`config.mk`:
```
export PLATFORM = ihp-sg13g2
export DESIGN_NAME = mult_div_unit_flat
export DESIGN_NICKNAME = d
export VERILOG_FILES = /design/src/rtl/mult_div_unit_if.sv /design/src/rtl/mult_div_unit.sv /design/src/flat_wrapper.sv
export SDC_FILE = /design/constraint.sdc
export NUM_CORES = 1
export LEC_CHECK = 0
export BUFFER_PORTS_ARGS = -buffer_cell sg13g2_buf_4
export CAP_MARGIN = 20
export CORE_ASPECT_RATIO = 0.8
export CORE_MARGIN = 18
export CORE_UTILIZATION = 35
export CTS_CLUSTER_SIZE = 7
export DETAILED_ROUTE_END_ITERATION = 8
export MAX_ROUTING_LAYER = Metal4
export SYNTH_ARGS = -nofsm -noshare
export SYNTH_HDL_FRONTEND = slang
export SYNTH_SLANG_ARGS = --single-unit
export TNS_END_PERCENT = 30
```
`constraint.sdc`:
```
create_clock -name CLK -period 4.23 [get_ports CLK]
set_input_delay 0.846 -clock CLK [delete_from_list [all_inputs] [get_ports CLK]]
set_output_delay 0.846 -clock CLK [all_outputs]
set_load 0.01 [all_outputs]
```
`src/rtl/mult_div_unit_if.sv`:
```
// Start/Busy/Done handshake bundle for mult_div_unit; the DivZero member exists
// only when MD_DIVZERO_FLAG_EN is defined.
interface mult_div_unit_if #(
    parameter int WIDTH = 32
);
    logic             Start;
    logic [1:0]       Op;
    logic [WIDTH-1:0] A;
    logic [WIDTH-1:0] B;
    logic [WIDTH-1:0] HI;
    logic [WIDTH-1:0] LO;
    logic             Busy;
    logic             Done;
`ifdef MD_DIVZERO_FLAG_EN
    logic             DivZero;

    modport master (output Start, Op, A, B, input HI, LO, Busy, Done, DivZero);
    modport slave  (input Start, Op, A, B, output HI, LO, Busy, Done, DivZero);
`else
    modport master (output Start, Op, A, B, input HI, LO, Busy, Done);
    modport slave  (input Start, Op, A, B, output HI, LO, Busy, Done);
`endif
endinterface

```
`src/rtl/mult_div_unit.sv`:
```
// Iterative MULT/MULTU/DIV/DIVU: one bit per cycle, 34 cycles Start-to-Done, Start ignored while Busy.
// Optional feature macro MD_DIVZERO_FLAG_EN adds the DivZero result flag.
module mult_div_unit #(
    parameter int WIDTH = 32,
    parameter int CNT_W = 6
) (
    input  logic            CLK,
    input  logic            RSTN,
    mult_div_unit_if.slave  md
);
    typedef enum logic [1:0] {S_IDLE, S_RUN, S_FIX, S_DONE} state_t;

    state_t               r_state;
    logic [1:0]           r_op;
    logic                 r_neg_q;
    logic                 r_neg_r;
    logic                 r_bzero;
    logic [WIDTH-1:0]     r_a;
    logic [WIDTH-1:0]     r_b;
    logic [WIDTH-1:0]     r_a_raw;
    logic [2*WIDTH-1:0]   r_work;
    logic [CNT_W-1:0]     r_cnt;
    logic [WIDTH-1:0]     r_hi;
    logic [WIDTH-1:0]     r_lo;
    logic                 r_busy;
    logic                 r_done;
    logic                 r_dz;

    // Signed ops have Op[0]=0; unsigned operands never count as negative.
    logic                 w_a_neg;
    logic                 w_b_neg;
    logic [WIDTH-1:0]     w_a_mag;
    logic [WIDTH-1:0]     w_b_mag;
    assign w_a_neg = md.A[WIDTH-1] & ~md.Op[0];
    assign w_b_neg = md.B[WIDTH-1] & ~md.Op[0];
    assign w_a_mag = w_a_neg ? -md.A : md.A;
    assign w_b_mag = w_b_neg ? -md.B : md.B;

    // Multiply: accumulate into the upper half and shift the whole register right.
    logic [WIDTH:0]       w_madd;
    logic [2*WIDTH-1:0]   w_mul_next;
    assign w_madd     = {1'b0, r_work[2*WIDTH-1:WIDTH]} + (r_b[0] ? {1'b0, r_a} : '0);
    assign w_mul_next = {w_madd, r_work[WIDTH-1:1]};

    // Divide: remainder in the upper half, quotient bits shift into the lower half.
    logic [WIDTH:0]       w_part;
    logic [WIDTH:0]       w_trial;
    logic                 w_ge;
    logic [2*WIDTH-1:0]   w_div_next;
    assign w_part     = {r_work[2*WIDTH-1:WIDTH], r_a[WIDTH-1]};
    assign w_trial    = w_part - {1'b0, r_b};
    assign w_ge       = ~w_trial[WIDTH];
    assign w_div_next = {(w_ge ? w_trial[WIDTH-1:0] : w_part[WIDTH-1:0]),
                         r_work[WIDTH-2:0], w_ge};

    logic [2*WIDTH-1:0]   w_prod_fix;
    logic [WIDTH-1:0]     w_q_fix;
    logic [WIDTH-1:0]     w_r_fix;
    assign w_prod_fix = r_neg_q ? -r_work : r_work;
    assign w_q_fix    = r_neg_q ? -r_work[WIDTH-1:0] : r_work[WIDTH-1:0];
    assign w_r_fix    = r_neg_r ? -r_work[2*WIDTH-1:WIDTH] : r_work[2*WIDTH-1:WIDTH];

    always_ff @(posedge CLK) begin
        if (!RSTN) begin
            r_state <= S_IDLE;
            r_op    <= '0;
            r_neg_q <= 1'b0;
            r_neg_r <= 1'b0;
            r_bzero <= 1'b0;
            r_a     <= '0;
            r_b     <= '0;
            r_a_raw <= '0;
            r_work  <= '0;
            r_cnt   <= '0;
            r_hi    <= '0;
            r_lo    <= '0;
            r_busy  <= 1'b0;
            r_done  <= 1'b0;
            r_dz    <= 1'b0;
        end else begin
            unique case (r_state)
                S_IDLE, S_DONE: begin
                    r_done <= 1'b0;
                    if (md.Start) begin
                        r_op    <= md.Op;
                        r_neg_q <= w_a_neg ^ w_b_neg;
                        r_neg_r <= w_a_neg;
                        r_bzero <= (md.B == '0);
                        r_a     <= w_a_mag;
                        r_b     <= w_b_mag;
                        r_a_raw <= md.A;
                        r_work  <= '0;
                        r_cnt   <= '0;
                        r_busy  <= 1'b1;
                        r_state <= S_RUN;
                    end else begin
                        r_state <= S_IDLE;
                    end
                end
                S_RUN: begin
                    if (r_op[1]) begin
                        r_work <= w_div_next;
                        r_a    <= r_a << 1;
                    end else begin
                        r_work <= w_mul_next;
                        r_b    <= r_b >> 1;
                    end
                    r_cnt <= r_cnt + 1'b1;
                    if (r_cnt == CNT_W'(WIDTH - 1)) begin
                        r_state <= S_FIX;
                    end
                end
                S_FIX: begin
                    if (!r_op[1]) begin
                        r_hi <= w_prod_fix[2*WIDTH-1:WIDTH];
                        r_lo <= w_prod_fix[WIDTH-1:0];
                    end else if (r_bzero) begin
                        r_hi <= r_a_raw;
                        r_lo <= '1;
                    end else begin
                        r_hi <= w_r_fix;
                        r_lo <= w_q_fix;
                    end
                    r_dz    <= r_op[1] & r_bzero;
                    r_busy  <= 1'b0;
                    r_done  <= 1'b1;
                    r_state <= S_DONE;
                end
                default: r_state <= S_IDLE;
            endcase
        end
    end

    assign md.HI   = r_hi;
    assign md.LO   = r_lo;
    assign md.Busy = r_busy;
    assign md.Done = r_done;
`ifdef MD_DIVZERO_FLAG_EN
    assign md.DivZero = r_dz;
`else
    logic w_dz_unused;
    assign w_dz_unused = r_dz;
`endif
endmodule
```
`src/flat_wrapper.sv`:
```
// flat-port wrapper written by rule: the top's interface ports become plain ports
module mult_div_unit_flat 
#(
    parameter int WIDTH = 32,
    parameter int CNT_W = 6
)
  (CLK, RSTN, md_Start, md_Op, md_A, md_B, md_HI, md_LO, md_Busy, md_Done);
  mult_div_unit_if #(.WIDTH(WIDTH)) md_i ();
  input  logic CLK;
  input  logic RSTN;
  input wire logic [$bits(md_i.Start)-1:0] md_Start;
  input wire logic [$bits(md_i.Op)-1:0] md_Op;
  input wire logic [$bits(md_i.A)-1:0] md_A;
  input wire logic [$bits(md_i.B)-1:0] md_B;
  output wire logic [$bits(md_i.HI)-1:0] md_HI;
  output wire logic [$bits(md_i.LO)-1:0] md_LO;
  output wire logic [$bits(md_i.Busy)-1:0] md_Busy;
  output wire logic [$bits(md_i.Done)-1:0] md_Done;
  assign md_i.Start = md_Start;
  assign md_i.Op = md_Op;
  assign md_i.A = md_A;
  assign md_i.B = md_B;
  assign md_HI = md_i.HI;
  assign md_LO = md_i.LO;
  assign md_Busy = md_i.Busy;
  assign md_Done = md_i.Done;
  mult_div_unit #(.WIDTH(WIDTH), .CNT_W(CNT_W)) u_core (.CLK(CLK), .RSTN(RSTN), .md(md_i));
endmodule
```
`ihp-sg13g2_excerpts/config.mk`:
```
# Some lines of ihp-sg13g2/config.mk
# A value set with ?= is a default, which the design's own settings replace.
export DONT_USE_CELLS += \
sg13g2_lgcp_1 \
sg13g2_sighold \
sg13g2_slgcp_1 \
sg13g2_dfrbp_2
export MIN_ROUTING_LAYER    ?= Metal2
export MAX_ROUTING_LAYER    ?= Metal5
```
`ihp-sg13g2_excerpts/tech.lef`:
```
# Some lines of ihp-sg13g2/lef/sg13g2_tech.lef
LAYER Metal1
  TYPE ROUTING ;
  DIRECTION HORIZONTAL ;
  PITCH 0.42 ;
  WIDTH 0.16 ;
END Metal1
LAYER Metal2
  TYPE ROUTING ;
  DIRECTION VERTICAL ;
  PITCH 0.48 ;
  WIDTH 0.20 ;
END Metal2
LAYER Metal3
  TYPE ROUTING ;
  DIRECTION HORIZONTAL ;
  PITCH 0.42 ;
  WIDTH 0.20 ;
END Metal3
LAYER Metal4
  TYPE ROUTING ;
  DIRECTION VERTICAL ;
  PITCH 0.48 ;
  WIDTH 0.20 ;
END Metal4
LAYER Metal5
  TYPE ROUTING ;
  DIRECTION HORIZONTAL ;
  PITCH 0.42 ;
  WIDTH 0.20 ;
END Metal5
# Some lines of ihp-sg13g2/lef/sg13g2_stdcell.lef
SITE CoreSite
  CLASS CORE ;
  SIZE 0.48 BY 3.78 ;
END CoreSite
```
`ihp-sg13g2_excerpts/setRC.tcl`:
```
# Some lines of ihp-sg13g2/setRC.tcl
# Resistance in kohm and capacitance in pF, per um of wire. Final timing uses extracted values instead.
set_layer_rc -layer Metal2 -resistance 2.53519E-03 -capacitance 1.69121E-04
set_layer_rc -layer Metal3 -resistance 1.54329E-03 -capacitance 1.82832E-04
set_layer_rc -layer Metal4 -resistance 6.31424E-04 -capacitance 1.66454E-04
set_layer_rc -layer Metal5 -resistance 6.84051E-04 -capacitance 8.57431E-05
set_wire_rc -signal -resistance 2.07259E-03 -capacitance 1.73072E-04
set_wire_rc -clock -resistance 2.48603E-03 -capacitance 1.44812E-04
```
`ihp-sg13g2_excerpts/cells.lib`:
```
/* Parts of the Liberty data used for synthesis and timing (excerpt, values as in the source). It
   holds, for a selection of cell families, the type with the most total area after synthesis of run
   1. Some cells of the worst setup path after synthesis of run 1 are included. Some of that path's
   arcs have their delay table, in full. Other cells, attributes and tables are omitted. */
/* ihp-sg13g2/lib/sg13g2_stdcell_typ_1p20V_25C.lib */
library (sg13g2_stdcell_typ_1p20V_25C) {
  delay_model : table_lookup;
  capacitive_load_unit (1,pf);
  leakage_power_unit : "1pW";
  time_unit : "1ns";
  voltage_unit : "1V";
  nom_temperature : 25;
  nom_voltage : 1.2;
  operating_conditions (sg13g2_stdcell_typ_1p20V_25C) {
    process : 1;
    temperature : 25;
    voltage : 1.2;
  }
  lu_table_template (TIMING_DELAY_7x7ds1) {
    variable_1 : input_net_transition;
    variable_2 : total_output_net_capacitance;
  }
  cell (sg13g2_a21oi_1) {
    area : 9.072;
    cell_leakage_power : 114.477;
    pin (Y) {
      direction : "output";
      function : "!((A1*A2)+B1)";
    }
    pin (A1) {
      direction : "input";
      capacitance : 0.00301392;
      rise_capacitance : 0.00298592;
      fall_capacitance : 0.00304192;
    }
    pin (A2) {
      direction : "input";
      capacitance : 0.00304949;
      rise_capacitance : 0.00309582;
      fall_capacitance : 0.00300316;
    }
    pin (B1) {
      direction : "input";
      capacitance : 0.00287829;
      rise_capacitance : 0.0029488;
      fall_capacitance : 0.00280779;
    }
  }
  cell (sg13g2_buf_4) {
    area : 14.5152;
    pin (X) {
      direction : "output";
      function : "A";
      timing () {
        related_pin : "A";
        timing_sense : positive_unate;
        timing_type : combinational;
        cell_fall (TIMING_DELAY_7x7ds1) {
          index_1 ("0.0186, 0.0966, 0.174, 0.3294, 0.6408, 1.263, 2.5074");
          index_2 ("0.001, 0.0936, 0.156, 0.2592, 0.432, 0.72, 1.2");
          values ( \
            "0.0624446, 0.126646, 0.162059, 0.219971, 0.3164, 0.47678, 0.744084", \
            "0.0998451, 0.165055, 0.200625, 0.258456, 0.354944, 0.515315, 0.782426", \
            "0.124525, 0.191821, 0.227359, 0.285247, 0.381483, 0.541902, 0.809068", \
            "0.159644, 0.231784, 0.267445, 0.325087, 0.421314, 0.581694, 0.848629", \
            "0.206049, 0.287523, 0.324136, 0.381138, 0.476863, 0.636349, 0.903047", \
            "0.260422, 0.356317, 0.393672, 0.451581, 0.546171, 0.704788, 0.970741", \
            "0.316414, 0.433542, 0.476436, 0.536923, 0.632485, 0.792146, 1.05667" \
          );
        }
      }
    }
    pin (A) {
      direction : "input";
      capacitance : 0.00370215;
      rise_capacitance : 0.0038592;
      fall_capacitance : 0.00354511;
    }
  }
  cell (sg13g2_dfrbpq_1) {
    area : 48.9888;
    cell_leakage_power : 510.516;
    pin (Q) {
      direction : "output";
      function : "IQ";
    }
    pin (CLK) {
      direction : "input";
      capacitance : 0.00276968;
      rise_capacitance : 0.00296935;
      fall_capacitance : 0.00253673;
    }
    pin (D) {
      direction : "input";
      capacitance : 0.00141962;
      rise_capacitance : 0.00140953;
      fall_capacitance : 0.00142972;
    }
    pin (RESET_B) {
      direction : "input";
      capacitance : 0.00508666;
      rise_capacitance : 0.00509659;
      fall_capacitance : 0.00507838;
    }
    ff (IQ,IQN) {
      clear : "RESET_B'";
      clocked_on : "CLK";
      next_state : "D";
    }
  }
  cell (sg13g2_nor4_2) {
    area : 21.7728;
    pin (Y) {
      direction : "output";
      function : "!(A+B+C+D)";
      timing () {
        related_pin : "C";
        timing_sense : negative_unate;
        timing_type : combinational;
        cell_rise (TIMING_DELAY_7x7ds1) {
          index_1 ("0.0186, 0.0966, 0.174, 0.3294, 0.6408, 1.263, 2.5074");
          index_2 ("0.001, 0.0468, 0.078, 0.1296, 0.216, 0.36, 0.6");
          values ( \
            "0.0914896, 0.366506, 0.550948, 0.855455, 1.36546, 2.2153, 3.6316", \
            "0.115165, 0.392629, 0.577629, 0.883228, 1.39341, 2.24354, 3.6603", \
            "0.13108, 0.416917, 0.602156, 0.908036, 1.41844, 2.26848, 3.6865", \
            "0.153907, 0.466131, 0.653109, 0.959166, 1.47017, 2.32141, 3.73868", \
            "0.184139, 0.555214, 0.753106, 1.06475, 1.57717, 2.42881, 3.84633", \
            "0.230443, 0.693614, 0.92144, 1.25852, 1.78741, 2.64101, 4.05772", \
            "0.308915, 0.898428, 1.17894, 1.57503, 2.16212, 3.05847, 4.48963" \
          );
        }
      }
    }
    pin (A) {
      direction : "input";
      capacitance : 0.00575888;
      rise_capacitance : 0.00569235;
      fall_capacitance : 0.0058254;
    }
    pin (B) {
      direction : "input";
      capacitance : 0.00571716;
      rise_capacitance : 0.00569981;
      fall_capacitance : 0.0057345;
    }
    pin (C) {
      direction : "input";
      capacitance : 0.00567206;
      rise_capacitance : 0.00570015;
      fall_capacitance : 0.00564397;
    }
    pin (D) {
      direction : "input";
      capacitance : 0.00553397;
      rise_capacitance : 0.00571868;
      fall_capacitance : 0.00534926;
    }
  }
  cell (sg13g2_o21ai_1) {
    area : 9.072;
    cell_leakage_power : 126.64;
    pin (Y) {
      direction : "output";
      function : "!((A1+A2)*B1)";
    }
    pin (A1) {
      direction : "input";
      capacitance : 0.00337155;
      rise_capacitance : 0.00346418;
      fall_capacitance : 0.00327892;
    }
    pin (A2) {
      direction : "input";
      capacitance : 0.0033406;
      rise_capacitance : 0.00352754;
      fall_capacitance : 0.00315366;
    }
    pin (B1) {
      direction : "input";
      capacitance : 0.00320963;
      rise_capacitance : 0.00329962;
      fall_capacitance : 0.00311964;
    }
  }
}
```
Use of the excerpt's cells after synthesis of run 1
{ "synth_cells_by_type": {"columns": ["cell", "count", "total_area_um2"], "rows": [
  ["dfrbpq_1", 238, 11659.3],
  ["a21oi_1", 292, 2649.0],
  ["o21ai_1", 256, 2322.4],
  ["buf_4", 25, 362.9],
  ["nor4_2", 10, 217.7],
  ["other types (31)", 1931, 18405.1],
  ["all cells", 2752, 35616.5]
]} }

Worst setup path after synthesis of run 1, arc by arc
Ideal clock, no wire load.
{ "synth_path_start": {"path_kind": "input -> register", "input_arrival_ns": 0.8460} }
{ "synth_path_arcs": {"columns": ["cell", "pins", "edge_in_out", "in_slew_ns", "fanout", "load_cap_pF", "arc_delay_ns"], "rows": [
  ["buf_4", "A -> X", "fall -> fall", 0.0000, 5, 0.0139, 0.0624],
  ["or4_1", "A -> X", "fall -> fall", 0.0252, 1, 0.0036, 0.1984],
  ["buf_4", "A -> X", "fall -> fall", 0.0438, 3, 0.0114, 0.0817],
  ["nor4_2", "C -> Y", "fall -> rise", 0.0248, 3, 0.0092, 0.1427],
  ["nand3b_1", "B -> Y", "rise -> fall", 0.1393, 1, 0.0036, 0.1078],
  ["buf_4", "A -> X", "fall -> fall", 0.0700, 4, 0.0142, 0.0964],
  ["nor4_2", "D -> Y", "fall -> rise", 0.0277, 5, 0.0151, 0.1509],
  ["nand4_1", "C -> Y", "rise -> fall", 0.1878, 1, 0.0026, 0.1386],
  ["buf_2", "A -> X", "fall -> fall", 0.0814, 4, 0.0111, 0.1041],
  ["or4_1", "D -> X", "fall -> fall", 0.0323, 1, 0.0026, 0.1514],
  ["buf_2", "A -> X", "fall -> fall", 0.0407, 3, 0.0083, 0.0812],
  ["or3_1", "C -> X", "fall -> fall", 0.0271, 1, 0.0036, 0.1242],
  ["buf_4", "A -> X", "fall -> fall", 0.0360, 3, 0.0083, 0.0759],
  ["or3_1", "C -> X", "fall -> fall", 0.0223, 2, 0.0083, 0.1384],
  ["nor2_2", "B -> Y", "fall -> rise", 0.0502, 3, 0.0092, 0.0663],
  ["nand3_1", "C -> Y", "rise -> fall", 0.0607, 3, 0.0114, 0.1354],
  ["nor3_2", "C -> Y", "fall -> rise", 0.1180, 2, 0.0088, 0.1108],
  ["nor2_2", "B -> Y", "rise -> fall", 0.1051, 1, 0.0051, 0.0488],
  ["xnor2_1", "B -> Y", "fall -> fall", 0.0315, 1, 0.0030, 0.0854],
  ["a221oi_1", "A1 -> Y", "fall -> rise", 0.0400, 1, 0.0014, 0.1182]
]} }
{ "synth_path_end": {"arrival_ns": 3.0650, "t_required_ns": 4.0910, "path_slack_ns": 1.0260} }

==> results of run 1 <==
where the power goes:
part | total [mW] | internal [mW] | switching, mW
Clock | 2.48 | 1.68 | 0.797
Combinational | 0.670 | 0.241 | 0.428
Sequential | 3.20 | 3.14 | 0.0617
logic make-up (layout without fill, tap and decap cells):
family / Yosys count / count (layout) / synth area share, %
AND/OR/NAND/NOR: 1032 / 1032 / 24.7
AO/OA/AOI/OAI: 758 / 758 / 21.3
buffers and inverters: 453 / 535 / 9.95
flip-flops: 238 / 238 / 32.7
XOR/XNOR: 237 / 237 / 9.66
multiplexers: 33 / 33 / 1.68
other: 1 / 238 / 0.0204
tightest hold or removal path, stage by stage (launching register included):
cell and delay (ns):
dfrbpq_1 0.17, a21oi_1 0.06, nor2_1 0.03
stage by stage:
stage          instance area, um2  cells  setup WS [ns]  hold WS (ns)  utilization [%]
6_report                    40400   3071          0.823         0.299             40.0
5_1_grt                     40400   3071          0.523         0.318             40.0
4_1_cts                     40400   3071          0.846         0.301             40.0
3_5_place_dp                38200   3022          0.632         0.295             37.8
3_3_place_gp                38200   3022          0.653         0.292             37.8
2_1_floorplan               37300   2989           1.03         0.276                -
registers in the layout, indices dropped and copies added (netlist names), 2 cells and up:
register,flops
u_core.r_work,64
u_core.md.LO,32
u_core.md.HI,32
u_core.r_state,2
u_core.r_cnt,6
u_core.r_a_raw,32
u_core.r_a,32
u_core.r_b,32
cells in the mapped netlist, types with 19 or more instances:
master	number	area share (%)
inv_1	77	1.2
xnor2_1	145	5.9
and2_1	35	0.89
nor2b_1	47	1.2
nand2_1	316	6.4
nor3_1	63	1.6
a22oi_1	101	3.1
xor2_1	92	3.7
nor2_1	260	5.3
nand4_1	26	0.79
nand3_1	96	2.4
nand2b_1	72	1.8
o21ai_1	256	6.5
a21oi_1	292	7.4
a21o_1	39	1.4
a221oi_1	69	2.8
buf_2	38	0.97
nor4_1	19	0.58
buf_1	304	6.2
buf_4	25	1.0
dfrbpq_1	238	33
or2_1	26	0.66
mux2_1	33	1.7
layout by cell type (no fill, tap or decap), types with 19 or more instances in the layout:
cell and count:
a21o_1 39, a21oi_1 292, a221oi_1 69, a22oi_1 101
and2_1 35, buf_1 272, buf_16 49, buf_4 134
dfrbpq_1 238, inv_1 77, mux2_1 33, nand2_1 316
nand2b_1 72, nand3_1 96, nand4_1 26, nor2_1 260
nor2b_1 47, nor3_1 63, nor4_1 19, o21ai_1 256
or2_1 26, tiehi 238, xnor2_1 145, xor2_1 92
final cells by class:
cell class / count / area share [%]
multi-input combinational: 2060 / 50.5
timing repair buffer: 409 / 9.77
sequential: 238 / 28.9
clock buffer: 49 / 5.50
tie: 238 / 4.28
inverter: 77 / 1.04
path summary, 6_finish.rpt:
| check | slack (ns) | cells after the start | to |
|---|---|---|---|
| setup / recovery | 0.82 | 17 | u_core.r_work[51] |
| hold / removal | 0.30 | 2 | u_core.r_a[10] |
| setup reg to reg | 0.82 | 17 | u_core.r_work[51] |
| hold reg to reg | 0.30 | 2 | u_core.r_a[10] |
per-layer routing:
metal | global-route usage [%] | vias up | part of all wire, %
Metal5 | - | - | 0
Metal3 | 15.7 | 484 | 48
Metal4 | 0.131 | 0 | 4.2
Metal1 | - | 9902 | -
Metal2 | 20.5 | 8984 | 48
==> impl_results.md, run 1 <==
* Outcome: complete, no violations
* N_diodes at 0
* DP Wirelength at 71,600 um
* Drt total wl at 88,100 um
* Period utilisation layout at 80.5%
* Fmax at 294 MHz
* Critical path's largest stage delay at 0.50 ns
* # Taps at 0
* Metal2 wire length at 42,100 um
* Power density cells at 157 nW/um2
* CP startpoint kind: flop
* Layout filler cell count at 6,451
* Worst R2R Start: u_core.r_work[32]
* Routability cong. at 0.609
* Area Overhead vs Synth at 13.4%
* Final nets at 3,136
* Final Hold Viols at 0
* Post_cts resized at 0
* Largest net degree at the start of global routing at 9
* CTS Hold Bufs at 0
* DRT Pass-1 Iters at 5
* Final setup violation count at 0
* Total core area at 101,000 um2
* Via/cell ratio at 6.31
* Post-route ant nets at 0
* Synth Cell Area at 35,600 um2
* Crit path DAT at 3.56 ns
* Via count at 19,400
* Max Slew Vio Count at 0
* Synth warn at 1
* First-pass GRT wire length at 134,000 um
* GRT Overall Usage at 12.4%
* Die height at 321 um
* Data required time at the worst endpoint at 4.39 ns
* I/O Buffers at 134
* CTS clk-pin slew, worst paths at 0.03 ns
* Cell mode on critical path: a21oi_1
* Largest fanout on the critical path at 8
* Commonest register cell after synthesis: dfrbpq_1
* Max-fanout violation count at 0
* Minimum clock period at 3.41 ns
* WS Path Type: reg -> reg
* Post-CTS setup buffer count at 0
* Delay-heaviest family, CP: compound AO/OA/AOI/OAI gates
* Distinct cells, synth at 36
* Metal4 WL post-DR at 3710 um
* Die Wd at 393 um
* CP max stage cell: nor3_1
* Total gr overflow at 0
* Multi-input logic area at 20,400 um2
* Post-Syn Instances at 2,752
* Yosys reg bits at 238
* DRC at 0
* Number of max-cap violations at 0
* Setup crit end kind: flop
* Initial core utilization at 35.3%
* Worst min-delay path class: reg -> reg
* Full die area at 126,000 um2
* Part of the Yosys area used for sequential elements at 32.7%
* Worst-case vdd ir drop at 10.8 mV
* CTS Buf Count at 43
* I/O pin count at 135
* CTS tree: built
* Metal3 wire len at 42,300 um
* RSZ-0062 raised after global routing: no
* Crit path from: u_core.r_work[32]
* Clk Tree Root Cell: buf_16
* Maximum root-to-sink buffer count at 3
* Pwr Total at 6.35 mW
* Wire per inst at 28.7 um
* # rows at 75
* Synth Area per Inst at 12.9 um2
* H-tree levels at 3
* Vias in the first global route at 19,300
* Leak at 3970 nW
* Post-route setup TNS at 0 ns
* Starting DRT DRC Count at 961
* Final Skew at 0.0135 ns
* Hold Crit Start: u_core.r_a[10]
* Clk Latency, worst-skew pair at 0.28 ns
* Rel. slew slack at 76.6%
* Cell-by-cell listing of the critical path: buf_1 > nor2_1 > o21ai_1 > nand3_1 > a21oi_1 > a21o_1 > a21oi_1 > a21oi_2 > a221oi_1 > nand4_1 > nand4_1 > a221oi_1 > nor3_1 > buf_2 > buf_1 > o21ai_1 > a21oi_1
* Critical path buffers and inverters at 3
* Share of layout cells above drive strength 1 at 6.64%
* CTS Sinks at 238
* Sequential cell area at 11,700 um2
* Slew @ Worst Pin at 0.586 ns
* Antenna violations before repair at 0
Note: power is estimated with default switching activity, not from simulation.
==> run 2: changes to the inputs <==
clock period = 3.3 ns   (was 4.23 ns; I/O delays follow)
==> run 2 against run 1 <==
  * Clock power grew 29%
  * Combinational power grew 30%
  * Global-route usage grew 0.21 points
  * Register-to-register slack got worse by 0.57 ns
  * Critical path depth down 3
  * Cell area up 0.50%
  * Largest cell class unchanged
  * Die area stayed put
  * Sequential share of layout area decreased by 0.14 points
  * Largest power group unchanged
  * First-iteration DRC count increased by 18%
  * Critical path type unchanged
  * Sequential power grew 28%
==> impl_results.md, run 2 (synthesis gave the netlist of run 1 again) <==
* Routability cong. at 0.601
* Largest net degree at the start of global routing at 9
* Post-route ant nets at 0
* Max reg flops at 64
* Cell-by-cell listing of the critical path: nor4_2 > nand4_1 > nor4_2 > nand4_1 > or4_1 > or3_1 > or3_1 > nor2_1 > a21oi_1 > nor3_1 > a21oi_1 > nor3_1 > a21oi_1 > nor2_1
* Outcome: complete, no violations
* Max-fanout violation count at 0
* I/O pin count at 135
* RSZ-0062 raised after global routing: no
* Dpl cells at 3,042
* Worst min-delay path class: reg -> reg
* Worst-case vdd ir drop at 4.79 mV
* Initial core utilization at 35.3%
* Minimum clock period at 3.04 ns
* Slew @ Worst Pin at 0.521 ns
* Total core area at 101,000 um2
* CTS Sinks at 238
* Final nets at 3,156
* GRT Overall Usage at 12.6%
* Setup crit end kind: flop
* DP Area at 38,400 um2
* Hold slack at 0.295 ns
* CP startpoint kind: flop
* # rows at 75
* Most frequent cells in the layout: 316 x nand2_1, 292 x a21oi_1, 283 x buf_1, 260 x nor2_1, 256 x o21ai_1
* Via/cell ratio at 6.23
* Critical path buffers and inverters at 0
* Metal2 usage at 20.8%
* Die Wd at 393 um
* CTS Hold Bufs at 0
* Via count at 19,300
* First-pass GRT wire length at 136,000 um
* Rel. slew slack at 79.2%
* H-tree levels at 3
* Metal4 WL post-DR at 3230 um
* Most crowded layer after global routing: Metal2
* DRT Pass-1 Iters at 5
* Total gr overflow at 0
* Critical path's largest stage delay at 0.39 ns
* Largest fanout on the critical path at 6
* Post-CTS setup buffer count at 0
* DP Wirelength at 72,500 um
* N_diodes at 0
* Post-route setup TNS at 0 ns
* Die height at 321 um
* Area Overhead vs Synth at 13.9%
* Maximum root-to-sink buffer count at 3
* Final Hold Viols at 0
* Leading cell type in the layout, fill and taps excluded: nand2_1
* Metal3 Track Usage GR at 16.0%
* Sequential cell area at 11,700 um2
* Finished Cell Area at 40,600 um2
* Clk Tree Root Cell: buf_16
* Max Slew Vio Count at 0
* Full die area at 126,000 um2
* Final setup violation count at 0
* Multi-input logic area at 20,400 um2
* Layout filler cell count at 6,485
* Wire per inst at 28.9 um
* Share of layout cells above drive strength 1 at 6.89%
* CTS clk-pin slew, worst paths at 0.03 ns
* Leak at 3950 nW
* Starting DRT DRC Count at 1,135
* # Taps at 0
* CP max stage cell: nor2_1
* WS Path Type: reg -> reg
* CTS tree: built
* Fin cells at 3,091
* Fmax at 329 MHz
* Delay-heaviest family, CP: simple AND/OR/NAND/NOR gates
* Biggest register: u_core.r_work
* Power density cells at 201 nW/um2
* Vias in the first global route at 19,500
* Metal3 wire len at 42,500 um
* Post_cts resized at 0
* DRC at 0
* Grt Metal4 use at 0.232%
* Drt total wl at 89,200 um
* CTS Buf Count at 43
* Antenna violations before repair at 0
* Final Skew at 0.00792 ns
* Data required time at the worst endpoint at 3.46 ns
* Period utilisation layout at 92.2%
* Clk Latency, worst-skew pair at 0.28 ns
* Number of max-cap violations at 0
* Metal2 wire length at 43,400 um
* Cell mode on critical path: a21oi_1
* Crit path DAT at 3.20 ns
* I/O Buffers at 134
==> run 2: final cells by class <==
class | instances | share of cell area, %
Tie cell | 238 | 4.26
Clock buffer | 49 | 5.48
Sequential cell | 238 | 28.7
Timing Repair Buffer | 429 | 10.2
Multi-Input combinational cell | 2060 | 50.3
Inverter | 77 | 1.03
==> run 2: tightest hold or removal path, stage by stage (launching register included) <==
cell and delay, ns:
dfrbpq_1 0.17, nand2_1 0.04, a21oi_1 0.05
==> run 2: path summary, 6_finish.rpt <==
kind | startpoint | to | slack [ns] | cells past startpoint
worst max register to register | u_core.r_work[0] | u_core.md.HI[2] | 0.26 | 14
worst min-delay path | u_core.r_a_raw[28] | u_core.r_a_raw[28] | 0.29 | 2
worst max-delay path | u_core.r_work[0] | u_core.md.HI[2] | 0.26 | 14
worst min register to register | u_core.r_a_raw[28] | u_core.r_a_raw[28] | 0.29 | 2
==> run 2: per-stage QoR <==
stage | worst slack, ns | power (mW) | utilization (%)
after CTS | 0.347 | 8.17 | 40.2
after floorplan | 0.282 | 4.73 | -
after global placement | 0.161 | 4.98 | 38.0
after detailed placement | 0.145 | 4.99 | 38.0
final | 0.257 | 8.17 | 40.2
after global routing | 0.00167 | 8.42 | 40.2
==> run 2: routing by layer <==
metal,share of wire [%],vias to the layer above
Metal5,0,-
Metal4,3.6,0
Metal3,48,464
Metal2,49,8856
Metal1,-,9936
==> run 2: where the power goes <==
group	internal [mW]	switching [mW]
clock network	2.16	1.04
registers	4.02	0.0807
logic	0.317	0.556
total	6.49	1.67
==> run 3: changes to the inputs <==
ABC_AREA = 1   (was default)
CORE_UTILIZATION = 45   (was 35)
==> run 3 against run 2 <==
  * The flow now finishes with violations (setup timing)
  * Via count rose by 5.3%
  * Non-clock buffer count increased by 408
  * Die area decreased by 25%
  * Synthesized cell count shrank 8.2%
  * Maximum frequency is 19% lower
  * Clock power about the same
  * Clock skew is essentially flat
  * Wire length shrank 2.4%
  * Final cell count increased by 11%
  * Global-route usage up 3.7 points
  * Sequential share of layout area shrank 0.76 points
  * Critical path type unchanged
==> impl_results.md, run 3 <==
* Outcome: complete, but fails checks
* Violations in the final reports: setup timing
* Distinct cells, synth at 39
* Period utilisation layout at 114%
* Max Slew Vio Count at 0
* RSZ-0062 raised after global routing: yes
* First-pass GRT wire length at 133,000 um
* Full die area at 94,400 um2
* Final Skew at 0.00748 ns
* Number of max-cap violations at 0
* Worst min-delay path class: reg -> reg
* GRT Overall Usage at 16.3%
* Clk Tree Root Cell: buf_16
* Synth area leaders: dfrbpq_1 35%, a21oi_1 11%, o21ai_1 8.4%, nand2_1 6.1%, nor2_1 5.7%
* DRT Pass-1 Iters at 5
* I/O Buffers at 134
* Rel. slew slack at 82.7%
* Synth warn at 1
* Largest net degree at the start of global routing at 9
* Setup crit end kind: flop
* End of the critical path: u_core.r_work[51]
* CP Depth at 42
* Part of the Yosys area used for sequential elements at 35.3%
* Dpl cells at 3,068
* Final setup violation count at 69
* Post-Syn Instances at 2,526
* End of the worst register-to-register path: u_core.r_work[51]
* Worst-case vdd ir drop at 12.4 mV
* Die Wd at 339 um
* Post-route ant nets at 0
* Clk Latency, worst-skew pair at 0.28 ns
* CP max stage cell: dfrbpq_2
* Final nets at 3,505
* Drt total wl at 87,000 um
* # Taps at 0
* Worst R2R Start: u_core.r_b[0]
* Delay-heaviest family, CP: simple AND/OR/NAND/NOR gates
* # rows at 63
* Initial core utilization at 45.9%
* Data required time at the worst endpoint at 3.44 ns
* Fin cells at 3,440
* Power density cells at 314 nW/um2
* Share of layout cells above drive strength 1 at 13.3%
* Final Hold Viols at 0
* Leading cell type in the layout, fill and taps excluded: buf_1
* Leak at 2120 nW
* Critical path's largest stage delay at 0.22 ns
* N_diodes at 0
* Routability cong. at 0.668
* CTS clk-pin slew, worst paths at 0.03 ns
* Post-synth top area share at 35.3%
* Crit path from: u_core.r_b[0]
* Cell mode on critical path: buf_1
* CTS Sinks at 238
* H-tree levels at 3
* Total gr overflow at 0
* Placement Setup Slack at -0.418 ns
* Yosys reg bits at 238
* CTS tree: built
* DRC at 0
* CTS Hold Bufs at 0
* CTS Buf Count at 43
* Minimum clock period at 3.77 ns
* Fmax at 265 MHz
* Maximum root-to-sink buffer count at 3
* Via count at 20,300
* R2R cell count at 42
* Antenna violations before repair at 0
* Max-fanout violation count at 0
* Via/cell ratio at 5.90
* Wire per inst at 25.3 um
* Critical path buffers and inverters at 19
* Top cells by count, synth: 406 x a21oi_1, 306 x o21ai_1, 276 x nand2_1
* Biggest register: u_core.r_work
* Commonest register cell after synthesis: dfrbpq_1
* Vias in the first global route at 20,000
* WS Path Type: reg -> reg
* Setup ws final at -0.470 ns
* Slew @ Worst Pin at 0.433 ns
* R2R setup slack at -0.47 ns
* Most instantiated library cell after synthesis: a21oi_1
* Synth Area per Inst at 13.1 um2
* Die height at 278 um
* Pwr Total at 13.1 mW
* CP startpoint kind: flop
* DP Wirelength at 64,700 um
* Largest fanout on the critical path at 3
* Most frequent cells in the layout: 664 x buf_1, 388 x a21oi_1, 306 x o21ai_1, 251 x nor2_1, 238 x tiehi
* Area Overhead vs Synth at 26.3%
* Hold slack at 0.286 ns
* Total core area at 72,000 um2
* Max reg flops at 64
* Crit path DAT at 3.91 ns
* Area leader, netlist: dfrbpq_1
* Fin util at 57.9%
* I/O pin count at 135
* Starting DRT DRC Count at 1,206
* Synth Cell Area at 33,000 um2
[run 3: cell count changes after synthesis, moves of 50 or more]
cell	previous run	this run
a221oi_1	69	9
o21ai_1	256	306
a21oi_1	292	406
xnor2_1	145	73
inv_1	77	188
xor2_1	92	24
buf_1	304	96
[run 3: cell families after synthesis]
family / Yosys count / synth area share [%]
AND/OR/NAND/NOR: 893 / 22.5
AO/OA/AOI/OAI: 838 / 24.1
buffers and inverters: 459 / 13.9
flip-flops: 238 / 35.3
XOR/XNOR: 97 / 4.26
other: 1 / 0.0220
[run 3: metal layers]
metal | routed length, um | vias up | global-route usage (%)
Metal1 | - | 10200 | -
Metal2 | 42300 | 9153 | 28.2
Metal3 | 37800 | 942 | 18.8
Metal4 | 6900 | 0 | 1.38
Metal5 | 0 | - | -
[run 3: final cells by class]
type | instances | area (um2)
Clock buffer | 49 | 2220
Fill cell | 4124 | 30300
Inverter | 250 | 1560
Multi-Input combinational cell | 1828 | 17100
Sequential cell | 238 | 11700
Tie cell | 238 | 1730
Timing Repair Buffer | 837 | 7440
[run 3: worst min-delay path by stage]
| stage | startpoint | to | slack (ns) | cells after the start |
|---|---|---|---|---|
| floorplan | u_core.r_cnt[4] | u_core.r_cnt[4] | 0.26 | 2 |
| global placement | u_core.r_cnt[4] | u_core.r_cnt[4] | 0.28 | 2 |
| detailed placement | u_core.r_cnt[4] | u_core.r_cnt[4] | 0.28 | 2 |
| CTS | u_core.r_cnt[4] | u_core.r_cnt[4] | 0.29 | 2 |
| global route | u_core.r_cnt[4] | u_core.r_cnt[4] | 0.31 | 2 |
| finish | u_core.r_cnt[4] | u_core.r_cnt[4] | 0.29 | 2 |
[run 3: worst min-delay path, stage by stage, from the launching register on]
cell      delay, ns
dfrbpq_1       0.17
inv_1          0.03
a21oi_1        0.05
[run 3: power breakdown]
part | total [mW] | switching (mW) | internal, mW
combinational | 5.09 | 2.93 | 2.15
sequential | 4.82 | 0.274 | 4.55
clock | 3.18 | 1.02 | 2.16
[run 3: repair_timing]
action,4_1_cts,5_1_grt
setup endpoints to repair,50,80
setup buffers,344,59
pin swaps,10,54
endpoints found under the hold margin,0,0
gates resized for setup,21,87
[run 3: metrics by stage]
stage	area, um2	TNS [ns]
2_1_floorplan	34800	0
3_3_place_gp	36600	-2.53
3_5_place_dp	36600	-5.15
4_1_cts	41400	-0.890
5_1_grt	41700	-41.17
6_report	41700	-18.89
